<file path="config.mk">
export PLATFORM = ihp-sg13g2
export DESIGN_NAME = rom_fetch_ctrl
export DESIGN_NICKNAME = d
export VERILOG_FILES = /design/src/rtl/rom_fetch_ctrl.sv
export SDC_FILE = /design/constraint.sdc
export NUM_CORES = 1
export LEC_CHECK = 0
export BUFFER_PORTS_ARGS = -buffer_cell sg13g2_buf_2
export CORE_MARGIN = 22
export CORE_UTILIZATION = 25
export CTS_CLUSTER_SIZE = 5
export DETAILED_ROUTE_END_ITERATION = 8
export SYNTH_ARGS = -nofsm -noshare
export SYNTH_HDL_FRONTEND = slang
export SYNTH_SLANG_ARGS = --single-unit
</file>
<file path="constraint.sdc">
create_clock -name clk -period 3.9 [get_ports clk]
set_clock_uncertainty 0.2 [all_clocks]
set_input_delay 0.39 -clock clk [delete_from_list [all_inputs] [get_ports clk]]
set_output_delay 0.39 -clock clk [all_outputs]
set_load 0.05 [all_outputs]
</file>
<file path="src/rtl/rom_fetch_ctrl.sv">
// Burst read initiator for the synchronous ROM model: issues addresses, captures data one cycle later,
// buffers beats in a small FIFO and streams them out. Define ROM_FETCH_CSUM_EN to add the csum output.
module rom_fetch_ctrl #(
  parameter int DATA_WIDTH = 8,
  parameter int DATA_SIZE  = 1,
  parameter int ADDR_WIDTH = 8,
  parameter int LEN_WIDTH  = 8,
  parameter int FIFO_DEPTH = 4,
  localparam int DATA_LEN  = DATA_SIZE * DATA_WIDTH
) (
  input  logic                  clk,
  input  logic                  rst,
  input  logic                  req_valid,
  output logic                  req_ready,
  input  logic [ADDR_WIDTH-1:0] req_addr,
  input  logic [LEN_WIDTH-1:0]  req_len,
  output logic [ADDR_WIDTH-1:0] rom_addr,
  input  logic [DATA_LEN-1:0]   rom_data,
  output logic                  out_valid,
  input  logic                  out_ready,
  output logic [DATA_LEN-1:0]   out_data,
  output logic                  out_last,
  output logic                  busy,
  output logic                  done
`ifdef ROM_FETCH_CSUM_EN
  ,
  output logic [DATA_LEN-1:0]   csum
`endif
);

  localparam int PW = $clog2(FIFO_DEPTH);
  localparam int CW = PW + 1;

  typedef enum logic [1:0] {
    IDLE  = 2'd0,
    FETCH = 2'd1,
    DRAIN = 2'd2
  } state_e;

  state_e                state_q;
  logic [ADDR_WIDTH-1:0] romAddr_q;
  logic [ADDR_WIDTH-1:0] romAddr_d;
  logic [LEN_WIDTH-1:0]  remaining_q;
  logic [LEN_WIDTH-1:0]  remaining_d;
  logic                  inflight_q;
  logic                  inflightLast_q;
  logic                  done_q;

  logic [DATA_LEN-1:0]   memData_q [FIFO_DEPTH];
  logic                  memLast_q [FIFO_DEPTH];
  logic [PW-1:0]         wrPtr_q;
  logic [PW-1:0]         rdPtr_q;
  logic [CW-1:0]         count_q;

  logic accept;
  logic issue;
  logic room;
  logic push;
  logic pop;
  logic lastIssue;

  // Room is judged on the registered count plus the beat still in the ROM pipe, so
  // a pop in the same cycle is never relied upon and the FIFO cannot overflow.
  assign room      = ({1'b0, count_q} + {{CW{1'b0}}, inflight_q}) < (CW+1)'(FIFO_DEPTH);
  assign accept    = req_valid && (state_q == IDLE);
  assign issue     = (state_q == FETCH) && room;
  assign lastIssue = issue && (remaining_q == LEN_WIDTH'(1));
  assign push      = inflight_q;
  assign pop       = out_valid && out_ready;

  assign romAddr_d   = romAddr_q + ADDR_WIDTH'(DATA_SIZE);
  assign remaining_d = remaining_q - LEN_WIDTH'(1);

  always_ff @(posedge clk or posedge rst) begin
    if (rst) begin
      state_q        <= IDLE;
      romAddr_q      <= '0;
      remaining_q    <= '0;
      inflight_q     <= 1'b0;
      inflightLast_q <= 1'b0;
      done_q         <= 1'b0;
    end else begin
      done_q         <= 1'b0;
      inflight_q     <= issue;
      inflightLast_q <= lastIssue;
      case (state_q)
        IDLE: begin
          if (accept) begin
            if (req_len != '0) begin
              romAddr_q   <= req_addr;
              remaining_q <= req_len;
              state_q     <= FETCH;
            end else begin
              done_q <= 1'b1;
            end
          end
        end
        FETCH: begin
          if (issue) begin
            romAddr_q   <= romAddr_d;
            remaining_q <= remaining_d;
            if (lastIssue) begin
              state_q <= DRAIN;
            end
          end
        end
        DRAIN: begin
          if ((count_q == '0) && !inflight_q) begin
            done_q  <= 1'b1;
            state_q <= IDLE;
          end
        end
        default: state_q <= IDLE;
      endcase
    end
  end

  always_ff @(posedge clk or posedge rst) begin
    if (rst) begin
      wrPtr_q <= '0;
      rdPtr_q <= '0;
      count_q <= '0;
      for (int i = 0; i < FIFO_DEPTH; i++) begin
        memData_q[i] <= '0;
        memLast_q[i] <= 1'b0;
      end
    end else begin
      if (push) begin
        memData_q[wrPtr_q] <= rom_data;
        memLast_q[wrPtr_q] <= inflightLast_q;
        wrPtr_q            <= wrPtr_q + PW'(1);
      end
      if (pop) begin
        rdPtr_q <= rdPtr_q + PW'(1);
      end
      case ({push, pop})
        2'b10:   count_q <= count_q + CW'(1);
        2'b01:   count_q <= count_q - CW'(1);
        default: count_q <= count_q;
      endcase
    end
  end

`ifdef ROM_FETCH_CSUM_EN
  logic [DATA_LEN-1:0] csum_q;

  always_ff @(posedge clk or posedge rst) begin
    if (rst) begin
      csum_q <= '0;
    end else if (accept) begin
      csum_q <= '0;
    end else if (pop) begin
      csum_q <= csum_q ^ out_data;
    end
  end

  assign csum = csum_q;
`endif

  // The head is gated so an empty FIFO shows zeros rather than a stale beat.
  assign out_valid = (count_q != '0);
  assign out_data  = out_valid ? memData_q[rdPtr_q] : '0;
  assign out_last  = out_valid ? memLast_q[rdPtr_q] : 1'b0;
  assign req_ready = (state_q == IDLE);
  assign busy      = (state_q != IDLE);
  assign done      = done_q;
  assign rom_addr  = romAddr_q;

endmodule

</file>
### Word-level counts from Yosys, hierarchy flattened

Index checks and enable logic that the tools add are counted.
Widths: inputs -> output; s select.

* word-level logic and storage cells: 89
* flip-flop bits (word level): 64

* multiplexer cells: 33
* add/sub/neg operators: 7
* bitwise logic cells: 2
* equal/unequal tests: 10
* reduce and logical (&&, ||, !) cells: 16
* $lt $le $gt $ge: 4

Operators with widths (number)
* $mux 8: 10
* $bwmux 32: 1
* $pmux 8 s2: 2
* $bmux 8 s2: 1
* $demux 8 s2: 1
* $mux 2: 5
* $add 8x1->8 const B: 1
* $eq 8x1->1 const B: 1
* $reduce_bool 8->1: 1
* $sub 8x1->8 const B: 1
* $mux 1: 7
* $ge 3x3->1 const B: 2
* $logic_and 1x1->1: 6
* $ne 2x2->1 const B: 3
* $not 2->3: 2
* $pmux 2 s3: 1
* $pmux 3 s2: 1
* $reduce_bool 2->1: 3
* $reduce_and 5->1: 1
* $add 2x1->2 const B: 2
* $add 3x1->4: 1
* $bwmux 4: 1
* $eq 2x1->1 const B: 2
* $eq 2x2->1 const B: 2
* 13 further kinds: 14

### Longest topological paths before layout

Gate-level depths: netlist (run 1).

* depth in word-level cells: 7
* gate-level depth with buffers: 8
* mapped depth without buffers: 5

### Least setup slack after synthesis (run 1)

OpenSTA, ideal clock, no wires.

* kind: reg2out
* start point: reg rdPtr_q[0]
* end point: out out_data[7]
* setup slack: 2.341 ns
* path buffers: 1
* arrival: 0.969 ns
* stages on the path, launching flop included: 4
* cell sequence: dfrbpq_1 buf_1 mux4_1 nor2b_1

* word-level cells in the longest chain between the ends: 5

RTL lines
* start, declared: line 52 `logic [PW-1:0] rdPtr_q;`
* start signal, assigned: line 134 `rdPtr_q <= rdPtr_q + PW'(1);`
* $not 2->3 (not written as such): line 162 `assign out_data = out_valid ? memData_q[rdPtr_q] : '0;`
* $bmux 8 s2: line 162
* $mux 8 (not written as such) (2 in a row): line 162
* $mux 8: line 162
* end, declared: line 21 `output logic [DATA_LEN-1:0] out_data,`

Every way passes these cells. The select of a mux whose other input is x is not followed.

### Final worst setup path (run 1)

* start point: reg rdPtr_q[1]
* end point: out out_data[0]

Same word-level chain as after synthesis.

==> results.sh, run 1 <==
export IMPL_synth_seq_cells=64
export IMPL_grt_antenna_before_repair=0
export IMPL_report_power_total_mw=3.32
export IMPL_post_place_cells=339
export IMPL_fin_tns_setup_ps=0
export IMPL_synth_seq_area_share_pct=53.8
export IMPL_tap_cells=0
export IMPL_whs_ps=100
export IMPL_area_growth_pct=20.1
export IMPL_place_hpwl_um=8450
export IMPL_detail_route_antenna_nets=0
export IMPL_initial_core_util_pct=25.3
export IMPL_end_kind="output pin"
export IMPL_ys_types=32
export IMPL_path_clk_slew_ps=30
export IMPL_min_to="rom_addr[3]"
export IMPL_vias=2376
export IMPL_hold_violations=0
export IMPL_p_per_area_mw_per_mm2=473
export IMPL_dieArea_mm2=0.0387
export IMPL_route_detailed_drc=0
export IMPL_clock_fmax_mhz=498
export IMPL_rrSetupSlack_ps=2180
export IMPL_io_pins=49
export IMPL_peakVddDrop_v=0.00669
export IMPL_ys_flop_type="dfrbpq_1"
export IMPL_drtIter0Drc=75
export IMPL_drv_fanout=1
export IMPL_core_mm2=0.0231
export IMPL_maxCapViolations=0
export IMPL_min_from="rom_addr[3]"
export IMPL_layoutNonFillerInstCount=356
export IMPL_vias_per_cell=6.67
export IMPL_yosys_warnings=1
export IMPL_worstPathMaxFanout=6
export IMPL_final_layout_size_suffix_gt1_share_pct=19.7
export IMPL_grt_pass1_vias=2584
export IMPL_critPathKind="reg -> out"
export IMPL_cts_max_level=4
export IMPL_n_antenna_cell=0
export IMPL_rr_endpoint="rom_addr[5]"
export IMPL_synth_top_area_cell="dfrbpq_1"
export IMPL_setup_viol=0
export IMPL_rsz0062_at_grt="false"
export IMPL_die_w_um=197
export IMPL_cts_max_path_buffers=2
export IMPL_cts_root_buf="buf_8"
export IMPL_synthesis_area_mm2=0.00583
export IMPL_fin_util_pct=30.4
export IMPL_slew_violations=0
export IMPL_tightest_slew_ps=502
export IMPL_syn_inst=281
export IMPL_synthTopCellsByArea="dfrbpq_1 54%, mux2_1 11%, mux4_1 5.9%"
export IMPL_rr_worst_depth=8
export IMPL_synth_avg_cell_area_um2=20.8
export IMPL_outcome="finished, violations left"
export IMPL_finalCritPeriodShare_pct=51.5
export IMPL_cts_tree="done"
export IMPL_rows=40
export IMPL_place_congestion=0.543
export IMPL_wire_per_inst_um=30.7
export IMPL_wl_um=10900
export IMPL_grt_max_degree=17
export IMPL_synth_top_area_share_pct=53.8
export IMPL_reg2reg_from="inflight_q"
export IMPL_slew_headroom_pct=80.0
export IMPL_dr_pass1_iters=4
export IMPL_die_h_um=197
export IMPL_port_buffer_count=48
export IMPL_violations="max-fanout violations"
export IMPL_critPathArrivalTime_ps=1420
export IMPL_cts_buffers=17
export IMPL_post_cts_setup_buffer_count=0
export IMPL_layout_min_cycle_time_ps=2010
export IMPL_grt_ovfl_total=0
export IMPL_p_leak_nw=1050
export IMPL_min_path_type="reg -> reg"
export IMPL_n_fill_cell=1507
export IMPL_hold_depth=2
export IMPL_layout_nets=386
export IMPL_critPathLaunchType="register"
export IMPL_grt_total_usage_pct=3.95
export IMPL_clk_latency_ps=290
export IMPL_grt_first_pass_wirelength_um=17100
export IMPL_cts_resized=0
export IMPL_worstPathRequired_ps=3310
export IMPL_clkSinkCount=64
export IMPL_cts_hold_buf=0
export IMPL_synthesis_nets=309
[metrics by stage]
stage / instance area [µm²] / setup slack (ps)
floorplan: 5830 / 1980
global placement: 6260 / 2150
detailed placement: 6260 / 2140
CTS: 7010 / 1840
global route: 7010 / 1790
finish: 7010 / 1890
[per-layer routing]
metal / global-route usage, % / part of all wire [%] / wire length [µm] / vias to the layer above
Metal3: 6.82 / 49 / 5330 / 31
Metal4: 0 / 1.4 / 155 / 0
Metal5: 0 / 0 / 0 / -
Metal1: - / - / - / 1228
Metal2: 9.23 / 50 / 5440 / 1117
[final cells by class]
cell class | instances | area (µm²) | area share, %
clock buffer | 17 | 749 | 10.7
inverter | 12 | 65.3 | 0.932
multi-input combinational | 188 | 2420 | 34.6
sequential | 64 | 3140 | 44.8
timing repair buffer | 75 | 631 | 9.01
[synth_stat cells, types with 8 or more instances]
cell type	n
a21oi_1	22
buf_1	10
dfrbpq_1	64
inv_1	12
mux2_1	36
mux4_1	9
nand2_1	9
nand3_1	12
nor2b_1	13
nor3_1	8
o21ai_1	27
[kinds of logic (layout without fill, tap and decap cells)]
kind of cell | after synthesis | count (layout) | synth area share [%]
DFF | 64 | 64 | 53.8
xor gates and xnor gates | 6 | 6 | 1.49
buffers and inverters | 29 | 104 | 4.67
muxes | 45 | 45 | 17.1
AOI/OAI and AO/OA | 63 | 63 | 10.5
and+or+nand+nor | 74 | 74 | 12.4
[power by group]
part	internal, mW	switching (mW)
combinational	0.481	0.542
sequential	1.29	0.157
clock	0.612	0.233
[cell usage in the layout, fill, tap and decap left out, types with 12 or more instances in the layout]
master and instances:
nor2b_1 13, a21oi_1 22, buf_1 27, o21ai_1 27
dfrbpq_1 64, nand3_1 12, buf_2 48, buf_16 16
inv_1 12, mux2_1 36
[flip-flops by register name, indices dropped and copies added (netlist names)]
| signal | cells |
|---|---|
| wrPtr_q | 2 |
| done | 1 |
| count_q | 3 |
| rdPtr_q | 2 |
| memData_q | 32 |
| state_q | 2 |
| inflightLast_q | 1 |
| inflight_q | 1 |
| remaining_q | 8 |
| memLast_q | 4 |
| rom_addr | 8 |
[worst max-delay path, cell delays in order, from the launching register on]
cell      delay (ps)
dfrbpq_1         280
buf_1            300
mux4_1           300
nor2b_1           80
buf_2            160
[how the worst max path moves through the flow]
stage	from	to	slack [ps]	cells past startpoint
floorplan	rst	count_q[0]	1980	1
global placement	count_q[0]	out_data[2]	2150	4
detailed placement	req_len[4]	rom_addr[5]	2140	8
CTS	rdPtr_q[1]	out_data[0]	1840	4
global route	count_q[0]	out_data[2]	1790	4
finish	rdPtr_q[1]	out_data[0]	1890	4
No activity file was read; power rests on OpenSTA's default activity.
==> run 2, diff against run 1 <==
- ABC_AREA: not set -> 1
- clock period: 3.9 -> 1.7 ns (I/O delays scaled with it)
==> run 2 against run 1 <==
  * The run still ends with max-fanout violations unresolved
  * Critical path type unchanged
  * Synthesized area rose by 4.2%
  * Critical endpoint is now out_data[5]
  * Via count is 28% higher
  * Hold slack worse by 82 ps
  * Largest cell class unchanged
  * First-iteration DRC count rose by 81%
==> results.sh, run 2 <==
export IMPL_cpMostUsedCell="buf_2"
export IMPL_grt_ovfl_total=0
export IMPL_whs_ps=18.0
export IMPL_critPathLaunchType="register"
export IMPL_io_pins=49
export IMPL_final_common_cell="nand2_1"
export IMPL_cts_root_buf="buf_8"
export IMPL_synth_top_area_cell="dfrbpq_1"
export IMPL_yosysMostFrequentCell="nand2_1"
export IMPL_p_per_area_mw_per_mm2=1020
export IMPL_die_h_um=200
export IMPL_place_hpwl_um=9420
export IMPL_n_antenna_cell=0
export IMPL_grt_antenna_before_repair=0
export IMPL_rows=41
export IMPL_cp_num_cells=6
export IMPL_violations="max-fanout violations"
export IMPL_setup_viol=0
export IMPL_topRoutingLayerUsed="Metal4"
export IMPL_maxCapViolations=0
export IMPL_metal2Wirelength_um=6810
export IMPL_synth_common_cells="90 x nand2_1, 67 x o21ai_1, 64 x dfrbpq_1"
export IMPL_worstPathRequired_ps=1330
export IMPL_route_detailed_drc=0
export IMPL_layoutNonFillerInstCount=532
export IMPL_slew_violations=0
export IMPL_area_growth_pct=28.7
export IMPL_ys_flop_type="dfrbpq_1"
export IMPL_grt_max_degree=17
export IMPL_finalCritPeriodShare_pct=92.0
export IMPL_layout_nets=562
export IMPL_clk_latency_ps=290
export IMPL_synth_avg_cell_area_um2=14.5
export IMPL_synth_top_area_share_pct=51.6
export IMPL_synthesis_nets=446
export IMPL_slowest_stage="dfrbpq_1"
export IMPL_cts_max_level=4
export IMPL_final_layout_size_suffix_gt1_share_pct=16.0
export IMPL_drtIter0Drc=136
export IMPL_end_kind="output pin"
export IMPL_rsz0062_at_grt="false"
export IMPL_largest_reg_flops=32
export IMPL_n_fill_cell=1580
export IMPL_wl_metal4_um=121
export IMPL_tightest_slew_ps=323
export IMPL_slowest_delay_ps=240
export IMPL_vias=3038
export IMPL_layout_min_cycle_time_ps=1560
export IMPL_outcome="finished, violations left"
export IMPL_place_congestion=0.525
export IMPL_detail_route_antenna_nets=0
export IMPL_routed_wl_metal3_um=5410
export IMPL_cp_num_buf_inv=4
export IMPL_rr_worst_depth=7
export IMPL_grt_pass1_vias=3124
export IMPL_synth_seq_area_share_pct=51.6
export IMPL_drv_fanout=1
export IMPL_vias_per_cell=5.71
export IMPL_syn_inst=418
export IMPL_dieArea_mm2=0.0400
export IMPL_peakVddDrop_v=0.00666
export IMPL_critPathKind="reg -> out"
export IMPL_initial_core_util_pct=25.2
export IMPL_path_cells="inv_2, buf_2, buf_1, o21ai_1, a21oi_1, buf_2"
export IMPL_report_power_total_mw=7.99
export IMPL_synthesis_area_mm2=0.00608
export IMPL_core_mm2=0.0241
export IMPL_min_path_type="in -> async"
export IMPL_dr_pass1_iters=4
export IMPL_post_place_cells=487
export IMPL_clkSinkCount=64
export IMPL_wl_um=12300
export IMPL_crit_family="buffers and inverters"
export IMPL_cts_buffers=17
export IMPL_clock_fmax_mhz=639
export IMPL_tap_cells=0
export IMPL_port_buffer_count=48
export IMPL_fin_tns_setup_ps=0
export IMPL_grt_first_pass_wirelength_um=19900
export IMPL_slew_headroom_pct=87.1
export IMPL_final_cell_mix="90 x nand2_1, 67 x o21ai_1, 64 x dfrbpq_1, 54 x buf_2, 43 x inv_1"
export IMPL_wire_per_inst_um=23.2
export IMPL_yosys_warnings=1
export IMPL_path_clk_slew_ps=30
export IMPL_grt_total_usage_pct=4.37
export IMPL_worstPathMaxFanout=7
export IMPL_cts_max_path_buffers=2
export IMPL_hold_violations=0
export IMPL_cts_tree="done"
export IMPL_die_w_um=200
export IMPL_ys_types=24
export IMPL_synthTopCellsByArea="dfrbpq_1 52%, nand2_1 11%, o21ai_1 10%"
export IMPL_regMostFlops="memData_q"
export IMPL_p_leak_nw=1070
export IMPL_synth_seq_cells=64
export IMPL_critPathArrivalTime_ps=1190
-- run 2: cell count changes in the layout (fill, tap and decap cells not counted), moves of 9 or more --
cell,delta
nand2_1,+81
inv_1,+31
nand3_1,+13
mux4_1,-9
mux2_1,-36
a21oi_1,+11
nor2_1,+19
nor2b_1,-11
o21ai_1,+40
dlygate4sd3_1,+27
nand2b_1,+19
-- run 2: cell families (layout without fill, tap and decap cells) --
logic type | Yosys count | in the layout | synth area share (%)
XOR/XNOR | 6 | 6 | 1.43
AO/OA/AOI/OAI | 100 | 100 | 14.9
AND/OR/NAND/NOR | 184 | 184 | 24.8
flip-flops | 64 | 64 | 51.6
buffers and inverters | 64 | 178 | 7.25
-- run 2: area by class of cell --
class,instances,area (µm²),share of cell area [%]
inverters,48,274,3.50
clock buffers,17,749,9.58
flip-flops and latches,64,3140,40.1
repair buffers,113,1160,14.9
multi-input cells,290,2500,32.0
-- run 2: where the power goes --
group | total (mW) | switching, mW | internal (mW)
logic | 2.76 | 1.81 | 0.945
registers | 3.31 | 0.312 | 3.00
clock network | 1.93 | 0.524 | 1.40
-- run 2: worst paths after layout --
kind                               startpoint  slack (ps)            end
worst max-delay path               rdPtr_q[0]         140    out_data[5]
worst min-delay path                      rst          20  memData_q[25]
worst max register to register    rom_addr[0]         380    rom_addr[7]
worst min register to register  memData_q[20]          90  memData_q[20]
max in group asynchronous                 rst         850    rom_addr[1]
min in group clk                memData_q[20]          90  memData_q[20]
-- run 2: worst reg2reg max path: cells and delay by family, from the launching register on --
family	cells	stage delay, ps
AND/OR/NAND/NOR	6	700
flip-flops	1	260
AO/OA/AOI/OAI	1	40
-- run 2: per-stage QoR --
stage	cell area (µm²)	util (%)	setup slack [ps]
2_1_floorplan	6080	-	1.22
3_3_place_gp	6620	27.5	343
3_5_place_dp	6620	27.5	301
4_1_cts	7820	32.4	28.3
5_1_grt	7820	32.5	19.4
6_report	7820	32.5	136
-- run 2: metal layers --
metal / track usage [%] / vias up
Metal5: 0 / -
Metal4: 0 / 0
Metal3: 7.23 / 35
Metal2: 10.6 / 1360
Metal1: - / 1643
-- run 2: timing repair --
action	4_1_cts	5_1_grt
hold buffers	27	0
pin swaps	1	0
gates resized for setup	0	2
endpoints found under the setup margin	5	5
cloned	0	0
endpoints found under the hold margin	53	0
setup buffers	1	0
==> run 3, diff against run 2 <==
- CELL_PAD_IN_SITES_DETAIL_PLACEMENT: not set -> 1
- CELL_PAD_IN_SITES_GLOBAL_PLACEMENT: not set -> 1
- PLACE_DENSITY_LB_ADDON: not set -> 0.1
==> run 3 against run 2 <==
  * The run still ends with max-fanout violations unresolved
  * Register-to-register slack lost 20 ps
  * Sequential power about the same
  * Sequential cell count unchanged
  * Via count grew 0.59%
  * Combinational power about the same
  * Largest cell class unchanged
  * Largest power group unchanged
==> results.sh, run 3 (synthesis gave the netlist of run 2 again) <==
export IMPL_outcome="finished, violations left"
export IMPL_violations="max-fanout violations"
export IMPL_slew_violations=0
export IMPL_detail_route_antenna_nets=0
export IMPL_place_hpwl_um=10500
export IMPL_port_buffer_count=48
export IMPL_critPathArrivalTime_ps=1210
export IMPL_peakVddDrop_v=0.00930
export IMPL_place_congestion=0.496
export IMPL_cts_max_level=4
export IMPL_wl_um=13700
export IMPL_cts_buffers=17
export IMPL_worstPathRequired_ps=1330
export IMPL_grt_first_pass_wirelength_um=21700
export IMPL_slowest_delay_ps=200
export IMPL_grt_max_degree=17
export IMPL_clk_latency_ps=290
export IMPL_postLayoutSetupSlackWorst_ps=118
export IMPL_cts_tree="done"
export IMPL_grt_ovfl_total=0
export IMPL_maxCapViolations=0
export IMPL_layout_min_cycle_time_ps=1580
export IMPL_crit_family="buffers and inverters"
export IMPL_clock_fmax_mhz=632
export IMPL_io_pins=49
export IMPL_setup_viol=0
export IMPL_grt_total_usage_pct=4.85
export IMPL_dieArea_mm2=0.0400
export IMPL_layout_nets=563
export IMPL_core_mm2=0.0241
export IMPL_cp_num_buf_inv=5
export IMPL_n_antenna_cell=0
export IMPL_drtIter0Drc=101
export IMPL_clkSinkCount=64
export IMPL_route_detailed_drc=0
export IMPL_hold_violations=0
export IMPL_path_cells="inv_1, nand3_1, buf_4, inv_2, buf_2, a21oi_1, buf_2"
export IMPL_final_common_cell="nand2_1"
export IMPL_grt_antenna_before_repair=0
export IMPL_die_h_um=200
export IMPL_cts_max_path_buffers=2
export IMPL_area_growth_pct=29.4
export IMPL_end_kind="output pin"
export IMPL_critPathLaunchType="register"
export IMPL_tightest_slew_ps=347
export IMPL_grt_pass1_vias=3296
export IMPL_vias=3056
export IMPL_cts_root_buf="buf_8"
export IMPL_critPathKind="reg -> out"
export IMPL_wire_per_inst_um=25.6
export IMPL_final_layout_size_suffix_gt1_share_pct=16.5
export IMPL_regMostFlops="memData_q"
export IMPL_drv_fanout=1
export IMPL_finalCritPeriodShare_pct=93.1
export IMPL_die_w_um=200
export IMPL_path_clk_slew_ps=30
export IMPL_worstPathMaxFanout=8
export IMPL_final_cell_mix="90 x nand2_1, 67 x o21ai_1, 63 x dfrbpq_1, 52 x buf_2, 43 x inv_1"
export IMPL_min_path_type="reg -> reg"
export IMPL_slew_headroom_pct=86.2
export IMPL_tap_cells=0
export IMPL_vias_per_cell=5.73
export IMPL_p_leak_nw=1020
export IMPL_slowest_stage="dfrbpq_1"
export IMPL_largest_reg_flops=32
export IMPL_rows=41
export IMPL_report_power_total_mw=8.06
export IMPL_cpMostUsedCell="buf_2"
export IMPL_preCtsSetupSlack_ps=240
export IMPL_initial_core_util_pct=25.2
export IMPL_dr_pass1_iters=6
export IMPL_p_per_area_mw_per_mm2=1020
-- run 3: cell count changes in the layout (fill, tap and decap cells not counted) --
| cell | delta |
|---|---|
| buf_1 | -1 |
| buf_2 | -2 |
| buf_4 | +3 |
| buf_8 | +1 |
| dfrbpq_1 | -1 |
| dfrbpq_2 | +1 |
-- run 3: repair_timing --
action	in CTS	in global routing
hold endpoints to repair	53	0
setup buffers	0	1
gates resized for setup	2	7
endpoints found under the setup margin	8	8
hold buffers	27	0
pin swaps	0	1
-- run 3: layout make-up --
cell class	count	area, µm²
Fill cell	1746	16200
Sequential cell	64	3140
Multi-Input combinational cell	290	2500
Timing Repair Buffer	114	1200
Clock buffer	17	749
Inverter	48	274
-- run 3: metal layers --
| layer | vias to the layer above | GRT usage [%] | wire, µm | share of wire (%) |
|---|---|---|---|---|
| Metal2 | 1396 | 12.4 | 7790 | 57 |
| Metal4 | 0 | 0 | 67 | 0.49 |
| Metal3 | 18 | 7.51 | 5810 | 42 |
| Metal1 | 1642 | - | - | - |
| Metal5 | - | 0 | 0 | 0 |
-- run 3: path summary, 6_finish.rpt --
check / depth (start not counted) / slack (ps) / end / startpoint
hold / removal: 2 / 80 / memData_q[18] / memData_q[18]
setup / recovery: 7 / 120 / out_last / count_q[2]
max in group asynchronous: 5 / 610 / memData_q[14] / rst
hold reg to reg: 2 / 80 / memData_q[18] / memData_q[18]
min in group asynchronous: 3 / 180 / rdPtr_q[0] / rst
setup reg to reg: 7 / 360 / rom_addr[6] / rom_addr[0]
-- run 3: where the power goes --
part / internal [mW] / total (mW) / switching, mW
Combinational: 0.979 / 2.79 / 1.81
Clock: 1.40 / 1.96 / 0.551
Sequential: 3.00 / 3.31 / 0.315
-- run 3: worst reg2reg max path, stage delays in order, from the launching register on --
cell and delay, ps:
dfrbpq_1 260, nand2_1 100, nor3_1 280, nand3_1 160
nand2_1 70, nand3_1 70, nand2_1 40, nand2_1 40
-- run 3: per-stage QoR --
step | utilization [%] | setup TNS [ps] | instance area, µm² | cells | hold slack (ps)
3_5_place_dp | 27.5 | 0 | 6640 | 488 | 78.7
5_1_grt | 32.6 | -6.97 | 7870 | 533 | 101
6_report | 32.6 | 0 | 7870 | 533 | 84.0
3_3_place_gp | 27.5 | 0 | 6630 | 487 | 75.6
4_1_cts | 32.5 | 0 | 7830 | 532 | 87.1
2_1_floorplan | - | 0 | 6080 | 418 | 65.7
